$ cat config.mk
export PLATFORM = asap7
export DESIGN_NAME = rf_multiport_sb
export DESIGN_NICKNAME = d
export VERILOG_FILES = /design/src/rtl/rf_multiport_sb.sv
export SDC_FILE = /design/constraint.sdc
export NUM_CORES = 2
export LEC_CHECK = 0
export ABC_AREA = 1
export BUFFER_PORTS_ARGS = -buffer_cell BUFx4_ASAP7_75t_R
export CAP_MARGIN = 10
export CORE_AREA = 1 1 40.2 40.4
export CORNER = TC
export DETAILED_ROUTE_END_ITERATION = 7
export DIE_AREA = 0 0 41.2 41.4
export MAX_ROUTING_LAYER = M5
export PLACE_DENSITY = 0.83
export SKIP_LAST_GASP = 1
export SYNTH_ARGS = -nofsm -noshare
export SYNTH_HDL_FRONTEND = slang
export SYNTH_SLANG_ARGS = --single-unit
$ cat constraint.sdc
# times in ps, capacitances in fF
create_clock -name clk -period 270 [get_ports clk]
set_input_delay 13.5 -clock clk [delete_from_list [all_inputs] [get_ports clk]]
set_output_delay 13.5 -clock clk [all_outputs]
set_load 0.5 [all_outputs]
$ cat src/rtl/rf_multiport_sb.sv
// Integer register file: NRD async read ports, one sync write port, per-register pending-write scoreboard.
// Latency: reads, bypass, rd_busy and stall are combinational; writes and scoreboard updates land on the rising clk edge.
// Backpressure: none inside the block; stall is raised toward the hazard unit when a consumed operand is still pending.
//
// Ports:
//   clk, rst_n                 core clock, asynchronous active-low reset
//   rR / rD                    packed read addresses / read data, port k at [k*AW +: AW] / [k*XLEN +: XLEN]
//   rd_busy, rd_use, stall     per-port pending flag, per-port operand-used, combined hazard stall
//   we, wR, rf_wsel            writeback enable, destination, source select
//   alu_c, sext, dram_rdo, pc4 writeback source candidates; wb_value is the selected one
//   issue_valid, issue_rd      marks a destination pending at issue
//   busy_vec                   scoreboard state, bit i = register i pending
// Optional: define RF_BYPASS_EN for write-through bypass on rD and the bypass term in rd_busy.

`ifndef WB_ALU
`define WB_ALU  3'd0
`endif
`ifndef WB_EXT
`define WB_EXT  3'd1
`endif
`ifndef WB_DRAM
`define WB_DRAM 3'd2
`endif
`ifndef WB_PC4
`define WB_PC4  3'd3
`endif

module rf_multiport_sb #(
    parameter int XLEN     = 32,
    parameter int NREG     = 32,
    parameter int NRD      = 2,
    parameter int ZERO_REG = 1,
    localparam int AW      = $clog2(NREG)
) (
    input  logic                clk,
    input  logic                rst_n,
    input  logic [NRD*AW-1:0]   rR,
    output logic [NRD*XLEN-1:0] rD,
    output logic [NRD-1:0]      rd_busy,
    output logic                stall,
    input  logic [NRD-1:0]      rd_use,
    input  logic                we,
    input  logic [AW-1:0]       wR,
    input  logic [2:0]          rf_wsel,
    input  logic [XLEN-1:0]     alu_c,
    input  logic [XLEN-1:0]     sext,
    input  logic [XLEN-1:0]     dram_rdo,
    input  logic [XLEN-1:0]     pc4,
    output logic [XLEN-1:0]     wb_value,
    input  logic                issue_valid,
    input  logic [AW-1:0]       issue_rd,
    output logic [NREG-1:0]     busy_vec
);

    localparam bit ZR = (ZERO_REG != 0);

    logic [NREG-1:0][XLEN-1:0] regs;
    logic [NREG-1:0]           busy;
    logic [NREG-1:0]           busy_nxt;

    // Writeback source select; unknown codes fall back to the ALU result.
    always_comb begin
        case (rf_wsel)
            `WB_ALU:  wb_value = alu_c;
            `WB_EXT:  wb_value = sext;
            `WB_DRAM: wb_value = dram_rdo;
            `WB_PC4:  wb_value = pc4;
            default:  wb_value = alu_c;
        endcase
    end

    // Register storage; r0 is never written when it is hardwired to zero.
    always_ff @(posedge clk or negedge rst_n) begin
        if (!rst_n) begin
            regs <= '0;
        end else if (we && !(ZR && (wR == '0))) begin
            regs[wR] <= wb_value;
        end
    end

    // Scoreboard: clear first, then set, so a same-cycle set on the same
    // register wins (the newly issued write is still in flight).
    always_comb begin
        busy_nxt = busy;
        if (we) begin
            busy_nxt[wR] = 1'b0;
        end
        if (issue_valid && !(ZR && (issue_rd == '0))) begin
            busy_nxt[issue_rd] = 1'b1;
        end
    end

    always_ff @(posedge clk or negedge rst_n) begin
        if (!rst_n) begin
            busy <= '0;
        end else begin
            busy <= busy_nxt;
        end
    end

    assign busy_vec = busy;

    for (genvar k = 0; k < NRD; k++) begin : g_rd
        logic [AW-1:0] addr;
        logic          is_zero;

        assign addr    = rR[k*AW +: AW];
        assign is_zero = ZR && (addr == '0);

`ifdef RF_BYPASS_EN
        // A write landing this edge resolves the hazard now: forward it and
        // drop the busy flag. Held off during reset so rD reads 0 then.
        logic hit;
        assign hit = rst_n && we && (wR == addr);
        assign rD[k*XLEN +: XLEN] = is_zero ? '0 : (hit ? wb_value : regs[addr]);
        assign rd_busy[k]         = !is_zero && busy[addr] && !hit;
`else
        assign rD[k*XLEN +: XLEN] = is_zero ? '0 : regs[addr];
        assign rd_busy[k]         = !is_zero && busy[addr];
`endif
    end

    assign stall = |(rd_busy & rd_use);

endmodule
==> impl_metrics.tcl <==
set metrics [dict create \
    status "complete, but fails checks" \
    violations "negative setup slack" \
    antenna_cells 0 \
    crit_type "register to primary output" \
    cts_max_path_buffers 3 \
    port_buffers 287 \
    crit_start "regs[265]$_DFFE_PN0P_" \
    root_buffer "BUFx8" \
    relSlewSlack_pct 35.0 \
    worst_slack_ps -96.4 \
    drt-wirelength-per-cell_um 3.26 \
    place.gp.congestion 0.734 \
    nets 9339 \
    hold_viol_final 0 \
    synth_ff_type "DFFASRHQNx1" \
    grt_pass1_wl_um 44300 \
    worstPathRequired_ps 257 \
    die-area_mm2 0.00171 \
    route.detailed.drc 0 \
    reg2reg_slack_ps 105 \
    fin_total_pwr_mw 15.9 \
    switching_power_mw 5.45 \
    netlist_area_um2 959 \
    finalClockSkew_ps 0 \
    worst_slew_pin_slew_ps 208 \
    hp-class "primary input to register" \
    worst_r2r_path_depth 5 \
    critPathMaxFanout 2 \
    stdcell_area_mm2 0.00114 \
    setup_viol 73 \
    antenna_left 0 \
    rsz0062_at_grt "true" \
    wl_m3_um 15000 \
    grt_pass1_vias 71200 \
    min_path_cells 6 \
    crit_chain "INVx1, OA21x2, OA21x2, OR3x1, AND3x1, NOR2x1, NAND2x1, BUFx4f" \
    post_dp_cell_area_mm2 0.00107 \
    drive_gt1_share_pct 19.2 \
    r2r_start "regs[871]$_DFFE_PN0P_" \
    fmax_mhz 2730 \
    die_h_um 41.4 \
    finalCriticalPeriod_ps 366 \
    wl_um 31200 \
    synth_top_area_share_pct 40.5 \
    initial_core_util_pct 62.6 \
    p_leak_nw 784 \
    synth.top_cells.by_count "AO21x1, NOR2x1, DFFASRHQNx1" \
    r2r-end "regs[871]$_DFFE_PN0P_" \
    via_count 82700 \
    postSynthAreaPerCell_um2 0.129 \
    wl_m2_um 7660 \
    synth_top_area_cell "DFFASRHQNx1" \
    ys_ff_latch 1024 \
    dpl.cell_count 9003 \
    htree_levels 2 \
    timing.hold.ws_ps 3.38 \
    ys_async_sr_fraction_pct 100 \
    comb_power_share_pct 36.2 \
    endpoint_kind "primary output" \
    viasPerCell 8.63 \
    clkTransAtPathRegs_ps 20 \
    dpl.hpwl_um 20900 \
    min_from "pc4[21]" \
    syn_inst 7424 \
    seqPwrFrac_pct 42.5 \
    cap_violations 0 \
    peakVddDrop_v 0.00610 \
    wl_m4_um 7480 \
    firstDrtPassIters 7 \
    ys_top_cells_by_area "DFFASRHQNx1, AO21x1, NOR2x1" \
    cp.arrival_ps 353 \
    tritoncts "done" \
    cts_sinks 1024 \
    min_to "regs[789]$_DFFE_PN0P_" \
    die_w_um 41.2 \
    power_frac_clock_pct 21.3 \
    synth_warnings 1 \
    p_sw_share_pct 34.2 \
    internal_power_mw 10.5 \
    grt_start_max_net_pins 84 \
    slowest_stage "DFFASRHQNx1" \
    ys_seq_area_share_pct 40.5 \
    flow.area_growth_from_synthesis_pct 18.3 \
    synth_cell_type_count 38 \
    final_core_util_pct 74.1 \
    yosysMostFrequentCell "AO21x1" \
    fin_crit_sh_pct 136 \
    num_io_pins 288 \
    critPathLaunchType "register" \
    instances_no_fill 9589 \
    grt_overflow_total 0 \
    core_mm2 0.00153 \
    power_density_mw_per_mm2 14000 \
    num_rows 145 \
    drv_slew 0 \
    track_usage_pct 27.5 \
    cpPeakStageDelay_ps 64 \
    cts_made_buffers 57 \
    clk_latency_ps 116 \
    drt_iter0_drc 2641 \
    crit_top_cell "OA21x2" \
]
[cell usage in the layout (no fill, tap or decap), drive strengths merged, types with 233 or more instances in the layout]
cell type  netlist  layout
OAI21          276     276
TIEHI            1    1024
AO21          2269    2270
BUF            763    1527
AOI21          233     233
DFFASRHQN     1024    1024
INV            397     408
NAND2          291     291
OR3            272     272
NOR2          1242    1242
[area by class of cell]
class	count	area [um2]
fill	7250	398
clock inverter	13	1.66
tap	363	10.6
tie	1024	44.8
timing repair buffer	1437	155
clock buffer	90	22.3
multi-input combinational	5241	494
inverter	397	18.9
sequential	1024	388
[metrics by stage]
step | setup slack [ps] | setup TNS, ps
finish | -96.4 | -5309
global route | -108 | -6145
CTS | -103 | -5610
detailed placement | -32.0 | -5086
global placement | -37.9 | -3372
floorplan | 51.2 | 0
[registers in the layout, summed over array words and instances, names as in the netlist]
register and count:
regs 992, busy_vec 32
[critical path: cells and delay by family (launching register included)]
family / cells / cell delay [ps]
compound gates: 2 / 45
flops: 1 / 64
buf+inv: 2 / 42
simple gates: 4 / 82
[cell families (layout without fill, tap and decap cells)]
logic type | Yosys count | after routing | share of synthesized area (%)
buffers and inverters | 1160 | 1937 | 8.21
other | 1 | 1024 | 0.00456
DFF | 1024 | 1024 | 40.5
and+or+nand+nor | 2112 | 2113 | 19.4
AOI/OAI and AO/OA | 3127 | 3128 | 31.9
[worst max path at each step]
stage / cells past startpoint / to / slack, ps
4_1_cts: 8 / rD[6] / -103
3_5_place_dp: 11 / rD[12] / -32
3_3_place_gp: 11 / rD[12] / -38
5_1_grt: 8 / rD[9] / -108
2_1_floorplan: 9 / rD[55] / 51
6_report: 8 / rD[9] / -96
[power groups by stage]
stage	Clock [mW]	Combinational, mW	Sequential (mW)
global placement	0	4.86	6.89
CTS	3.34	5.55	6.75
global route	3.48	5.96	6.82
floorplan	0	4.00	6.72
finish	3.39	5.77	6.77
detailed placement	0	4.94	6.91
[per-layer routing]
layer | share of wire (%) | vias up | GRT usage (%)
M4 | 24 | 839 | 9.58
M5 | 3.4 | 0 | 4.43
M2 | 25 | 43800 | 46.8
M7 | 0 | - | -
M1 | - | 27800 | -
M6 | 0 | 0 | -
M3 | 48 | 10200 | 43.1
[timing repair]
action                                  4_1_cts  5_1_grt
gates resized for setup                     112       36
pin swaps                                   248       94
setup buffers                               269       74
hold buffers                                124       25
hold endpoints to repair                   1746       78
cloned                                        1        5
endpoints found under the setup margin       84       93
Power figures use the tool's default switching activity.
